**config.mk**
```make
export PLATFORM = ihp-sg13g2
export DESIGN_NAME = if_fetch_stage
export DESIGN_NICKNAME = d
export VERILOG_FILES = /design/src/rtl/if_fetch_stage.sv
export SDC_FILE = /design/constraint.sdc
export NUM_CORES = 1
export LEC_CHECK = 0
export BUFFER_PORTS_ARGS = -buffer_cell sg13g2_buf_2
export CORE_MARGIN = 20
export CORE_UTILIZATION = 40
export CTS_BUF_LIST = sg13g2_buf_2
export CTS_CLUSTER_DIAMETER = 30
export DETAILED_ROUTE_END_ITERATION = 10
export PLACE_DENSITY_LB_ADDON = 0.12
export SLEW_MARGIN = 20
export SYNTH_ARGS = -nofsm -noshare
export SYNTH_HDL_FRONTEND = slang
export SYNTH_SLANG_ARGS = --single-unit
```
**constraint.sdc**
```tcl
create_clock -name CLK -period 2.7 [get_ports CLK]
set_clock_uncertainty 0.15 [all_clocks]
set_input_delay 0.27 -clock CLK [delete_from_list [all_inputs] [get_ports CLK]]
set_output_delay 0.27 -clock CLK [all_outputs]
set_load 0.01 [all_outputs]
```
**src/rtl/if_fetch_stage.sv**
```systemverilog
// if_fetch_stage: instruction-fetch stage feeding decode.
//
// Owns the program counter, issues one word fetch at a time to instruction
// memory (req/gnt/rvalid handshake), and hands one instruction per cycle to
// decode through a registered output backed by a one-entry skid buffer, so a
// decode stall never drops a returned word. Redirects flush all buffered work
// and restart fetch; a response still in flight at redirect time is discarded.
//
// Ports:
//   CLK, RST             clock, synchronous active-high reset
//   im_req/im_addr       fetch request and word address (out)
//   im_gnt               memory accepts request (in)
//   im_rvalid/im_rdata   in-order response (in)
//   id_stall             decode cannot accept this cycle (in)
//   redirect_valid/_pc   flush and restart fetch at redirect_pc (in)
//   if_valid, if_instruction, if_pc, if_pc_plus1   decode-side outputs
//
// Optional: define IF_PERF_CNT_EN to add perf_fetch_cnt / perf_stall_cnt.

module if_fetch_stage #(
    parameter logic [31:0] RESET_PC = 32'h0000_0000,
    parameter logic [31:0] PC_STEP  = 32'd1
) (
    input  logic        CLK,
    input  logic        RST,
    output logic        im_req,
    output logic [31:0] im_addr,
    input  logic        im_gnt,
    input  logic        im_rvalid,
    input  logic [31:0] im_rdata,
    input  logic        id_stall,
    input  logic        redirect_valid,
    input  logic [31:0] redirect_pc,
    output logic        if_valid,
    output logic [31:0] if_instruction,
    output logic [31:0] if_pc,
`ifdef IF_PERF_CNT_EN
    output logic [31:0] perf_fetch_cnt,
    output logic [31:0] perf_stall_cnt,
`endif
    output logic [31:0] if_pc_plus1
);

    localparam logic [1:0] StBoot  = 2'd0;
    localparam logic [1:0] StFetch = 2'd1;
    localparam logic [1:0] StWait  = 2'd2;

    logic [1:0]  state_q, state_d;
    logic [31:0] pc_q, pc_d;
    logic [31:0] req_pc_q, req_pc_d;   // address of the outstanding request
    logic        kill_q, kill_d;

    logic        out_valid_q, out_valid_d;
    logic [31:0] out_instr_q, out_instr_d;
    logic [31:0] out_pc_q, out_pc_d;
    logic [31:0] out_pc1_q, out_pc1_d;

    logic        skid_valid_q, skid_valid_d;
    logic [31:0] skid_instr_q, skid_instr_d;
    logic [31:0] skid_pc_q, skid_pc_d;

    logic issue;
    logic rsp;
    logic rsp_take;
    logic out_free;

    // Skid full blocks issue, which guarantees any returning word has a home.
    assign im_req   = (state_q == StFetch) && !skid_valid_q;
    assign im_addr  = pc_q;
    assign issue    = im_req && im_gnt;
    assign rsp      = (state_q == StWait) && im_rvalid;
    assign rsp_take = rsp && !kill_q && !redirect_valid;
    assign out_free = !out_valid_q || !id_stall;

    assign if_valid       = out_valid_q;
    assign if_instruction = out_instr_q;
    assign if_pc          = out_pc_q;
    assign if_pc_plus1    = out_pc1_q;

    always_comb begin
        state_d      = state_q;
        pc_d         = pc_q;
        req_pc_d     = req_pc_q;
        kill_d       = kill_q;
        out_valid_d  = out_valid_q;
        out_instr_d  = out_instr_q;
        out_pc_d     = out_pc_q;
        out_pc1_d    = out_pc1_q;
        skid_valid_d = skid_valid_q;
        skid_instr_d = skid_instr_q;
        skid_pc_d    = skid_pc_q;

        case (state_q)
            StBoot: state_d = StFetch;
            StFetch: begin
                if (issue) begin
                    state_d  = StWait;
                    req_pc_d = pc_q;
                    pc_d     = pc_q + PC_STEP;
                end
            end
            StWait: begin
                if (rsp) begin
                    state_d = StFetch;
                    kill_d  = 1'b0;
                end
            end
            default: state_d = StBoot;
        endcase

        // Output register / skid buffer. Skid valid implies output valid, so
        // when the output frees up the skid entry always goes first.
        if (out_free) begin
            if (skid_valid_q) begin
                out_valid_d  = 1'b1;
                out_instr_d  = skid_instr_q;
                out_pc_d     = skid_pc_q;
                out_pc1_d    = skid_pc_q + PC_STEP;
                skid_valid_d = rsp_take;
                if (rsp_take) begin
                    skid_instr_d = im_rdata;
                    skid_pc_d    = req_pc_q;
                end
            end else if (rsp_take) begin
                out_valid_d = 1'b1;
                out_instr_d = im_rdata;
                out_pc_d    = req_pc_q;
                out_pc1_d   = req_pc_q + PC_STEP;
            end else begin
                out_valid_d = 1'b0;
            end
        end else if (rsp_take) begin
            skid_valid_d = 1'b1;
            skid_instr_d = im_rdata;
            skid_pc_d    = req_pc_q;
        end

        // Redirect wins over everything. A request still in flight (waiting,
        // or granted this very cycle) must have its response discarded; a
        // response arriving this cycle is simply dropped.
        if (redirect_valid) begin
            out_valid_d  = 1'b0;
            skid_valid_d = 1'b0;
            pc_d         = redirect_pc;
            if (((state_q == StWait) && !im_rvalid) || issue) begin
                kill_d  = 1'b1;
                state_d = StWait;
            end else begin
                kill_d  = 1'b0;
                state_d = StFetch;
            end
        end
    end

    always_ff @(posedge CLK) begin
        if (RST) begin
            state_q      <= StBoot;
            pc_q         <= RESET_PC;
            req_pc_q     <= 32'd0;
            kill_q       <= 1'b0;
            out_valid_q  <= 1'b0;
            out_instr_q  <= 32'd0;
            out_pc_q     <= 32'd0;
            out_pc1_q    <= 32'd0;
            skid_valid_q <= 1'b0;
            skid_instr_q <= 32'd0;
            skid_pc_q    <= 32'd0;
        end else begin
            state_q      <= state_d;
            pc_q         <= pc_d;
            req_pc_q     <= req_pc_d;
            kill_q       <= kill_d;
            out_valid_q  <= out_valid_d;
            out_instr_q  <= out_instr_d;
            out_pc_q     <= out_pc_d;
            out_pc1_q    <= out_pc1_d;
            skid_valid_q <= skid_valid_d;
            skid_instr_q <= skid_instr_d;
            skid_pc_q    <= skid_pc_d;
        end
    end

`ifdef IF_PERF_CNT_EN
    logic [31:0] fetch_cnt_q;
    logic [31:0] stall_cnt_q;

    always_ff @(posedge CLK) begin
        if (RST) begin
            fetch_cnt_q <= 32'd0;
            stall_cnt_q <= 32'd0;
        end else begin
            if (out_valid_q && !id_stall) begin
                fetch_cnt_q <= fetch_cnt_q + 32'd1;
            end
            if (out_valid_q && id_stall) begin
                stall_cnt_q <= stall_cnt_q + 32'd1;
            end
        end
    end

    assign perf_fetch_cnt = fetch_cnt_q;
    assign perf_stall_cnt = stall_cnt_q;
`endif

endmodule

```
==> results of run 1 <==
## cell families (layout without fill, tap and decap cells)
group                     Yosys count  count (layout)  synth area share (%)
xor gates and xnor gates           37              37                 2.505
DFF                               229             229                 52.32
muxes                              68              68                 5.754
and+or+nand+nor                   664             664                 26.06
other                               1             229               0.03385
AOI/OAI and AO/OA                 194             194                 8.334
buffers and inverters             124             569                 4.992
## final cells by class
class,count,area (sq um),share of cell area [%]
sequential,229,11220,40.98
multi-input combinational,963,9146,33.41
timing repair buffer,409,4061,14.83
tie,229,1662,6.071
clock buffer,97,880.0,3.214
clock inverter,51,342.9,1.253
inverter,12,65.32,0.2386
## final timing paths
kind	from	to	slack [ns]	cells after the start
worst max register to register	state_q[0]	skid_instr_q[3]	0.51	8
worst max-delay path	state_q[0]	skid_instr_q[3]	0.51	8
worst min-delay path	if_pc_plus1[15]	if_pc_plus1[15]	0.15	2
worst min register to register	if_pc_plus1[15]	if_pc_plus1[15]	0.15	2
## cells in the mapped netlist, types with 2 or more instances
| library cell | count | share of area [%] |
|---|---|---|
| inv_1 | 12 | 0.30 |
| nand3_1 | 43 | 1.8 |
| a221oi_1 | 2 | 0.14 |
| nand4_1 | 25 | 1.3 |
| buf_1 | 72 | 2.4 |
| nand2b_1 | 10 | 0.42 |
| a22oi_1 | 3 | 0.15 |
| nor2_1 | 153 | 5.2 |
| and3_1 | 4 | 0.24 |
| dfrbpq_1 | 229 | 52 |
| nor2b_1 | 5 | 0.21 |
| nor3_2 | 3 | 0.23 |
| and2_1 | 21 | 0.89 |
| nor4_2 | 10 | 1.0 |
| buf_4 | 6 | 0.41 |
| o21ai_1 | 45 | 1.9 |
| or2_1 | 9 | 0.38 |
| mux2_1 | 68 | 5.8 |
| or3_1 | 2 | 0.12 |
| nor2_2 | 2 | 0.10 |
| and4_1 | 7 | 0.47 |
| xor2_1 | 7 | 0.47 |
| a21o_1 | 3 | 0.18 |
| nor3_1 | 76 | 3.2 |
| nor4_1 | 4 | 0.20 |
| a21oi_1 | 141 | 6.0 |
| buf_8 | 6 | 0.66 |
| nand3b_1 | 17 | 1.0 |
| buf_2 | 28 | 1.2 |
| nand2_1 | 271 | 9.2 |
| xnor2_1 | 30 | 2.0 |
## worst reg2reg max path, delay by kind of cell, from the launching register on
family                 cells  stage delay [ns]
and+or+nand+nor            4             0.77
DFF                        1             0.23
AOI/OAI and AO/OA          1             0.09
buffers and inverters      3             0.83
## per-stage QoR
| step | cell area (sq um) | utilization [%] | hold WS (ns) | std cells |
|---|---|---|---|---|
| after floorplan | 23100 | - | 0.1277 | 1545 |
| after global placement | 24900 | 47.44 | 0.1273 | 1765 |
| after detailed placement | 24900 | 47.44 | 0.1356 | 1765 |
| after CTS | 27380 | 52.17 | 0.1492 | 1990 |
| after global routing | 27380 | 52.17 | 0.1144 | 1990 |
| final | 27380 | 52.17 | 0.1465 | 1990 |
## registers in the layout, summed over array words and instances (netlist names)
signal / count
state_q: 2
skid_pc_q: 32
req_pc_q: 32
kill_q: 1
if_pc_plus1: 32
skid_valid_q: 1
if_instruction: 32
if_valid: 1
if_pc: 32
im_addr: 32
skid_instr_q: 32
## metal layers
metal | global-route usage, % | part of all wire [%]
Metal2 | 18.37 | 49
Metal5 | 0 | 0.045
Metal3 | 15.06 | 51
Metal4 | 0 | 0.59
## power groups by stage
stage / Clock, mW / Combinational, mW / Sequential [mW]
4_1_cts: 1.80 / 0.368 / 4.68
3_3_place_gp: 0 / 0.299 / 4.74
2_1_floorplan: 0 / 0.177 / 4.73
5_1_grt: 2.00 / 0.412 / 4.68
6_report: 1.78 / 0.368 / 4.68
3_5_place_dp: 0 / 0.298 / 4.74
## repair_timing
action,CTS,global route
endpoints found under the setup margin,0,0
hold buffers,77,0
setup buffers,0,0
hold endpoints to repair,101,0
==> flow_summary.toml, run 1 <==
[sta]
setup_tns_ns = 0
setup_slack_ns = 0.5081
finalCritPeriodShare_pct = 81.18
drv_slew = 0
max_freq_mhz = 456.2
drv_fanout = 1
period_needed_ns = 2.192
final_hold_viol_count = 0
slew_headroom_pct = 82.16
rsz0062_at_grt = "no"
tightest_slew_ns = 0.4473
final-setup-viol-count = 0

[worst_setup_path]
critPathBufInv = 3
cp_cell_sequence = "nand3b_1 -> or2_1 -> nor2_1 -> buf_2 -> buf_1 -> nand2_1 -> a21oi_1 -> dlygate4sd3_1"
end_kind = "register"
cpPeakStageDelay_ns = 0.39
crit_slowest_cell = "dlygate4sd3_1"
arrival_ns = 2.42
cp_max_fo = 8
critPathKind = "register to register"
crit_family = "buffers and inverters"
required_ns = 2.93
crit_path_start_kind = "register"

[cts]
clkSinkCount = 229
cts.clk_slew.worst_paths_ns = 0.06
cts_buffers = 95
cts_buffer_depth = 3
cts.repair.resized = 0
cts_root_buffer = "buf_2"
h-tree-depth = 4
cts_tree = "built"
clock_latency_ns = 0.50

[layout]
fillCellCount = 3123
layout-drive-gt1-share_pct = 17.44
areaGrowthSynthToFinish_pct = 27.67
fin_nets = 2009
mostFrequentLayoutCells = "buf_2 (301), nand2_1 (271), dfrbpq_1 (229), tiehi (229), nor2_1 (153)"
num_antenna_cells = 0
final_common_cell = "buf_2"

[drt]
wl_per_cell_um = 23.46
drc_errors = 0
wl_metal2_um = 22710
dr_wl_metal3_um = 23670
vias_per_cell = 5.135
metal4_length_um = 277
via_count = 10218
drtIter0Drc = 331
first_pass_iters = 4
ant_nets = 0
drt-total-wl_um = 46680

[global_route]
grt_use_total_pct = 8.290
antenna_found_initial = 1
grt_pass1_wl_um = 72930
grt_max_degree = 17
overflow = 0
grt_pass1_vias = 11199

[logic_synthesis]
yosys_most_used_dff = "dfrbpq_1"
netlist_area_sq_mm = 0.02144
yosysUniqueCellTypes = 34
synth_seq_cells = 229
ys_seq_area_share_pct = 52.32
yosysWarnings = 1
synthCells = 1317
synth_area_per_cell_sq_um = 16.28

[placement]
port_buffers = 199
gp_congestion = 0.5415
hpwl_um = 36170
dp_slack_ns = 0.5373

[pwr]
irDropWorstVdd_v = 0.004021
seqPwrFrac_pct = 68.5
pwr-share-comb_pct = 5.4
internal-power_mw = 5.596
p_switching_mw = 1.234
netSwitchingFraction_pct = 18.07
pwr-share-clk_pct = 26.1
power.density_mw_per_mm2 = 249.6
finalPower_mw = 6.832
p_leak_nw = 1669

[die]
boundaryPins = 200
initial_utilization_pct = 40.86
die_width_um = 271.5
die_h_um = 271.5
placementRows = 60
design.die.area_sq_mm = 0.07373
core_area_sq_mm = 0.05247
taps = 0

[status]
violations = "max-fanout violations"
outcome = "finished, violations left"

[job]
maxCapViolations = 0

[hold_path]
hp-class = "register to register"
No activity file was read; power rests on OpenSTA's default activity.
==> run 2, diff against run 1 <==
--- a/config.mk
+++ b/config.mk
@@ -5,6 +5,7 @@
 export SDC_FILE = /design/constraint.sdc
 export NUM_CORES = 1
 export LEC_CHECK = 0
+export ABC_AREA = 1
 export BUFFER_PORTS_ARGS = -buffer_cell sg13g2_buf_2
 export CORE_MARGIN = 20
 export CORE_UTILIZATION = 40
==> constraint.sdc (replaced) <==
create_clock -name CLK -period 2.2 [get_ports CLK]
set_clock_uncertainty 0.15 [all_clocks]
set_input_delay 0.22 -clock CLK [delete_from_list [all_inputs] [get_ports CLK]]
set_output_delay 0.22 -clock CLK [all_outputs]
set_load 0.01 [all_outputs]
==> flow_summary.toml, run 2 <==
[placement]
gp_congestion = 0.5425
place_area_sq_mm = 0.02475
port_buffers = 199
hpwl_um = 33880

[sta]
setup_slack_ns = -0.3774
period_needed_ns = 2.577
slew_headroom_pct = 84.47
max_freq_mhz = 388.0
rsz0062_at_grt = "yes"
tightest_slew_ns = 0.3894
final_hold_viol_count = 0
finalCritPeriodShare_pct = 117.2
drv_slew = 0
final-setup-viol-count = 22
drv_fanout = 1

[drt]
drt-total-wl_um = 45150
ant_nets = 0
metal4_length_um = 534
wl_metal2_um = 22380
via_count = 10486
vias_per_cell = 4.879
drc_errors = 0
dr_wl_metal3_um = 22180
wl_per_cell_um = 21.01
first_pass_iters = 4
drtIter0Drc = 417

[pwr]
power.density_mw_per_mm2 = 311.4
irDropWorstVdd_v = 0.006634
finalPower_mw = 8.655
p_leak_nw = 1449

[logic_synthesis]
synth_mux_area_share_pct = 0
ys_seq_area_share_pct = 55.76
synth_compound_area_share_pct = 23.52
synth_area_per_cell_sq_um = 15.63
yosysUniqueCellTypes = 28
synth_commonest_cells = "a21oi_1 (287), dfrbpq_1 (229), o21ai_1 (196)"
yosys.area_share.simple_pct = 10.80
yosysTopAreaCell = "dfrbpq_1"
synth_area_leaders = "dfrbpq_1 (56%), a21oi_1 (13%), o21ai_1 (8.8%)"
synthCells = 1287
synth_comb_area_leader = "compound AO/OA/AOI/OAI gates"
synth_most_common_cell = "a21oi_1"
synth_top_area_share_pct = 55.76
synth_xor_area_share_pct = 1.371
yosys_most_used_dff = "dfrbpq_1"
netlist_area_sq_mm = 0.02012
synth_seq_cells = 229
yosysWarnings = 1

[status]
violations = "max-fanout violations, negative setup slack"
outcome = "finished, violations left"

[hold_path]
hp-class = "primary input to register"
worst_hold_path.num_cells = 4

[cts]
cts_tree = "built"
clock_latency_ns = 0.49
cts_root_buffer = "buf_2"
cts.clk_slew.worst_paths_ns = 0.06
cts_buffers = 90
cts_buffer_depth = 3
clkSinkCount = 229
h-tree-depth = 4

[worst_setup_path]
reg2reg_depth = 24
crit_slowest_cell = "dfrbpq_2"
crit_path_start_kind = "register"
end_kind = "register"
cp_max_fo = 4
cp.depth = 24
worst_path_most_repeated_cell = "nand2_2"
regToRegSetupSlack_ns = -0.38
cp_cell_sequence = "nand2_2 -> nor2b_2 -> nand2_2 -> nor2b_2 -> nand2_2 -> nor2_2 -> buf_2 -> nand2_2 -> nor2_2 -> nand2_2 -> nor2_2 -> nand2_2 -> nor3_2 -> nand4_1 -> buf_2 -> nor3_2 -> nand3_1 -> nor3_2 -> nand3_1 -> nor3_2 -> buf_2 -> buf_1 -> o21ai_1 -> a21oi_1"
critPathBufInv = 4
critPathKind = "register to register"
crit_family = "simple AND/OR/NAND/NOR gates"
required_ns = 2.40
cpPeakStageDelay_ns = 0.20
arrival_ns = 2.77

[die]
initial_utilization_pct = 41.03
placementRows = 58
die_width_um = 264.3
taps = 0
design.die.area_sq_mm = 0.06984
core_area_sq_mm = 0.04904
die_h_um = 264.3
boundaryPins = 200

[layout]
mostFrequentLayoutCells = "buf_2 (321), a21oi_1 (281), buf_1 (278)"
fin_nets = 2167
fillCellCount = 2824
layout-drive-gt1-share_pct = 19.03
final_common_cell = "buf_2"
design_area_sq_mm = 0.02780
areaGrowthSynthToFinish_pct = 38.16
num_antenna_cells = 0

[job]
maxCapViolations = 0

[global_route]
grt_use_total_pct = 8.651
grt_max_degree = 17
grt_pass1_vias = 11636
grt_pass1_wl_um = 72400
overflow = 0
antenna_found_initial = 1
-- run 2: repair_timing --
item / in CTS / in global routing
gates resized for setup: 16 / 17
cloned: 0 / 0
hold buffers: 74 / 1
pin swaps: 14 / 17
endpoints found under the setup margin: 19 / 39
setup buffers: 113 / 23
hold endpoints to repair: 103 / 1
-- run 2: path summary, 6_finish.rpt --
check,startpoint,endpoint
max reg2reg,im_addr[1],im_addr[29]
min reg2reg,if_pc[19],if_pc[19]
min,redirect_pc[4],im_addr[4]
max,im_addr[1],im_addr[29]
-- run 2: cells by family after synthesis --
group	Yosys count
buffers and inverters	273
and+or+nand+nor	250
DFF	229
xor gates and xnor gates	19
other	1
AOI/OAI and AO/OA	515
-- run 2: metal layers --
layer,vias up,GRT usage (%),part of all wire [%]
Metal5,-,0,0.10
Metal4,6,0.05602,1.2
Metal3,82,15.31,49
Metal2,4508,19.63,50
Metal1,5890,-,-
-- run 2: area by class of cell --
class,count,area (sq um),area share [%]
Sequential cell,229,11230,40.38
Multi-Input combinational cell,784,7265,26.13
Timing Repair Buffer,585,5445,19.59
Tie cell,229,1662,5.979
Inverter,178,976.1,3.512
Clock buffer,97,880.0,3.166
Clock inverter,47,344.7,1.240
-- run 2: worst reg2reg max path: stages (launching register included) --
cell      delay [ns]
dfrbpq_2        0.20
nand2_2         0.06
nor2b_2         0.07
nand2_2         0.06
nor2b_2         0.07
nand2_2         0.06
nor2_2          0.07
buf_2           0.09
nand2_2         0.06
nor2_2          0.07
nand2_2         0.06
nor2_2          0.07
nand2_2         0.06
nor3_2          0.09
nand4_1         0.10
buf_2           0.11
nor3_2          0.08
nand3_1         0.13
nor3_2          0.13
nand3_1         0.14
nor3_2          0.16
buf_2           0.13
buf_1           0.08
o21ai_1         0.06
a21oi_1         0.07
-- run 2: where the power goes --
part           internal, mW  switching, mW
Clock                 0.969           1.26
Sequential             5.74         0.0589
Combinational         0.287          0.344
-- run 2: per-stage QoR --
stage               setup TNS, ns  utilization (%)  std cells  worst slack, ns  hold WS (ns)
floorplan                  -6.190                -       1515          -0.5889        0.1160
global placement           -1.401            50.47       1862          -0.1643        0.1251
detailed placement         -3.138            50.47       1862          -0.3106        0.1296
CTS                        -4.144            57.10       2187          -0.2156      0.009288
global route               -9.325            56.69       2149          -0.5516       0.04837
finish                     -5.048            56.69       2149          -0.3774        0.1391
==> run 3, diff against run 2 <==
--- a/config.mk
+++ b/config.mk
@@ -12,6 +12,7 @@
 export CTS_BUF_LIST = sg13g2_buf_2
 export CTS_CLUSTER_DIAMETER = 30
 export DETAILED_ROUTE_END_ITERATION = 10
+export GPL_TIMING_DRIVEN = 0
 export PLACE_DENSITY_LB_ADDON = 0.12
 export SLEW_MARGIN = 20
 export SYNTH_ARGS = -nofsm -noshare
==> flow_summary.toml, run 3 (same netlist as run 2, synthesis figures left out) <==
[status]
outcome = "finished, violations left"
violations = "max-fanout violations, negative setup slack"

[sta]
final_hold_viol_count = 0
rsz0062_at_grt = "yes"
final-setup-viol-count = 30
slew_headroom_pct = 86.27
drv_slew = 0
finalCritPeriodShare_pct = 125.2
drv_fanout = 1
tightest_slew_ns = 0.3442
setup_slack_ns = -0.5551
max_freq_mhz = 363.0
period_needed_ns = 2.755

[pwr]
p_leak_nw = 1433
pwr-share-clk_pct = 25.8
pwr-share-comb_pct = 7.4
irDropWorstVdd_v = 0.006623
seqPwrFrac_pct = 66.8
finalPower_mw = 8.677
p_switching_mw = 1.695
power.density_mw_per_mm2 = 306.8
internal-power_mw = 6.980
netSwitchingFraction_pct = 19.54

[layout]
multi_input_area_sq_mm = 0.007305
final_common_cell = "buf_2"
fin_nets = 2172
areaGrowthSynthToFinish_pct = 40.58
mostFrequentLayoutCells = "buf_2 (348), a21oi_1 (278), buf_1 (232)"
layout-drive-gt1-share_pct = 22.12
fillCellCount = 2786
num_antenna_cells = 0
regArea_sq_mm = 0.01123

[drt]
drc_errors = 0
drt-total-wl_um = 55010
vias_per_cell = 5.253
wl_metal2_um = 27590
metal4_length_um = 1985
dr_wl_metal3_um = 25420
via_count = 11325
first_pass_iters = 4
wl_per_cell_um = 25.52
drtIter0Drc = 602
ant_nets = 0

[die]
core_area_sq_mm = 0.04904
die_width_um = 264.3
design.die.area_sq_mm = 0.06984
initial_utilization_pct = 41.03
boundaryPins = 200
placementRows = 58
taps = 0
die_h_um = 264.3

[cts]
cts.clk_slew.worst_paths_ns = 0.05
cts_tree = "built"
clkSinkCount = 229
h-tree-depth = 4
cts_buffers = 91
cts_root_buffer = "buf_2"
clock_latency_ns = 0.49
cts_buffer_depth = 3

[global_route]
antenna_found_initial = 0
grt_pass1_vias = 11974
grt_max_degree = 17
busiest_layer = "Metal2"
overflow = 0
grt_use_total_pct = 10.41
grt_use_metal3_pct = 17.22
grt_pass1_wl_um = 83550
grt_use_metal4_pct = 0.4544
metal2_usage_pct = 24.77

[placement]
dp_slack_ns = -1.491
hpwl_um = 41160
port_buffers = 197
gp_congestion = 0.5433

[hold_path]
hp-class = "register to register"

[worst_setup_path]
critPathKind = "register to register"
crit_slowest_cell = "dfrbpq_2"
crit_path_start_kind = "register"
cp_max_fo = 8
end_kind = "register"
cpPeakStageDelay_ns = 0.22
required_ns = 2.42
worst_path_most_repeated_cell = "buf_1"
arrival_ns = 2.97

[job]
maxCapViolations = 0
run 3: worst max-delay path, delay by kind of cell (launching register included):
family,cells,cell delay [ns]
compound gates,2,0.13
simple gates,5,0.44
buf+inv,24,1.66
flops,1,0.22
run 3: repair_timing:
action / in CTS / in global routing
resized for setup: 105 / 66
hold buffers: 69 / 0
endpoints found under the hold margin: 103 / 0
pin swaps: 31 / 27
gates cloned: 0 / 0
setup buffers: 181 / 42
setup endpoints to repair: 203 / 167
run 3: metal layers:
| metal | up-vias | part of all wire (%) |
|---|---|---|
| Metal5 | - | 0.040 |
| Metal4 | 6 | 3.6 |
| Metal3 | 286 | 46 |
| Metal2 | 5118 | 50 |
| Metal1 | 5915 | - |
run 3: worst paths after layout:
check | startpoint | end | slack, ns | cells past startpoint
hold reg to reg | skid_pc_q[19] | skid_pc_q[19] | 0.14 | 2
setup / recovery | skid_valid_q | if_pc_plus1[6] | -0.56 | 31
setup reg to reg | skid_valid_q | if_pc_plus1[6] | -0.56 | 31
hold / removal | skid_pc_q[19] | skid_pc_q[19] | 0.14 | 2
run 3: through the flow:
stage	instances	util, %	setup TNS, ns	instance area (sq um)	hold slack, ns
3_3_place_gp	1712	48.11	-27.62	23590	0.1253
5_1_grt	2156	57.68	-21.62	28280	0.09006
3_5_place_dp	1799	49.40	-146.94	24230	0.1276
4_1_cts	2172	57.43	-9.464	28160	0.1301
2_1_floorplan	1515	-	-6.190	21810	0.1160
6_report	2156	57.68	-10.67	28280	0.1393
run 3: power by group through the flow:
stage	clock network, mW	registers (mW)	logic (mW)
after floorplan	0	5.87	0.289
after global placement	0	5.88	0.484
after detailed placement	0	5.89	0.520
after CTS	2.24	5.80	0.626
after global routing	2.48	5.80	0.712
final	2.24	5.80	0.640
run 3: area by class of cell:
| class | count | share of cell area, % |
|---|---|---|
| timing repair buffer | 495 | 17.85 |
| buffer | 94 | 2.906 |
| inverter | 178 | 3.496 |
| clock buffer | 98 | 3.143 |
| multi-input combinational | 784 | 25.83 |
| tie | 229 | 5.876 |
| clock inverter | 49 | 1.212 |
| sequential | 229 | 39.69 |
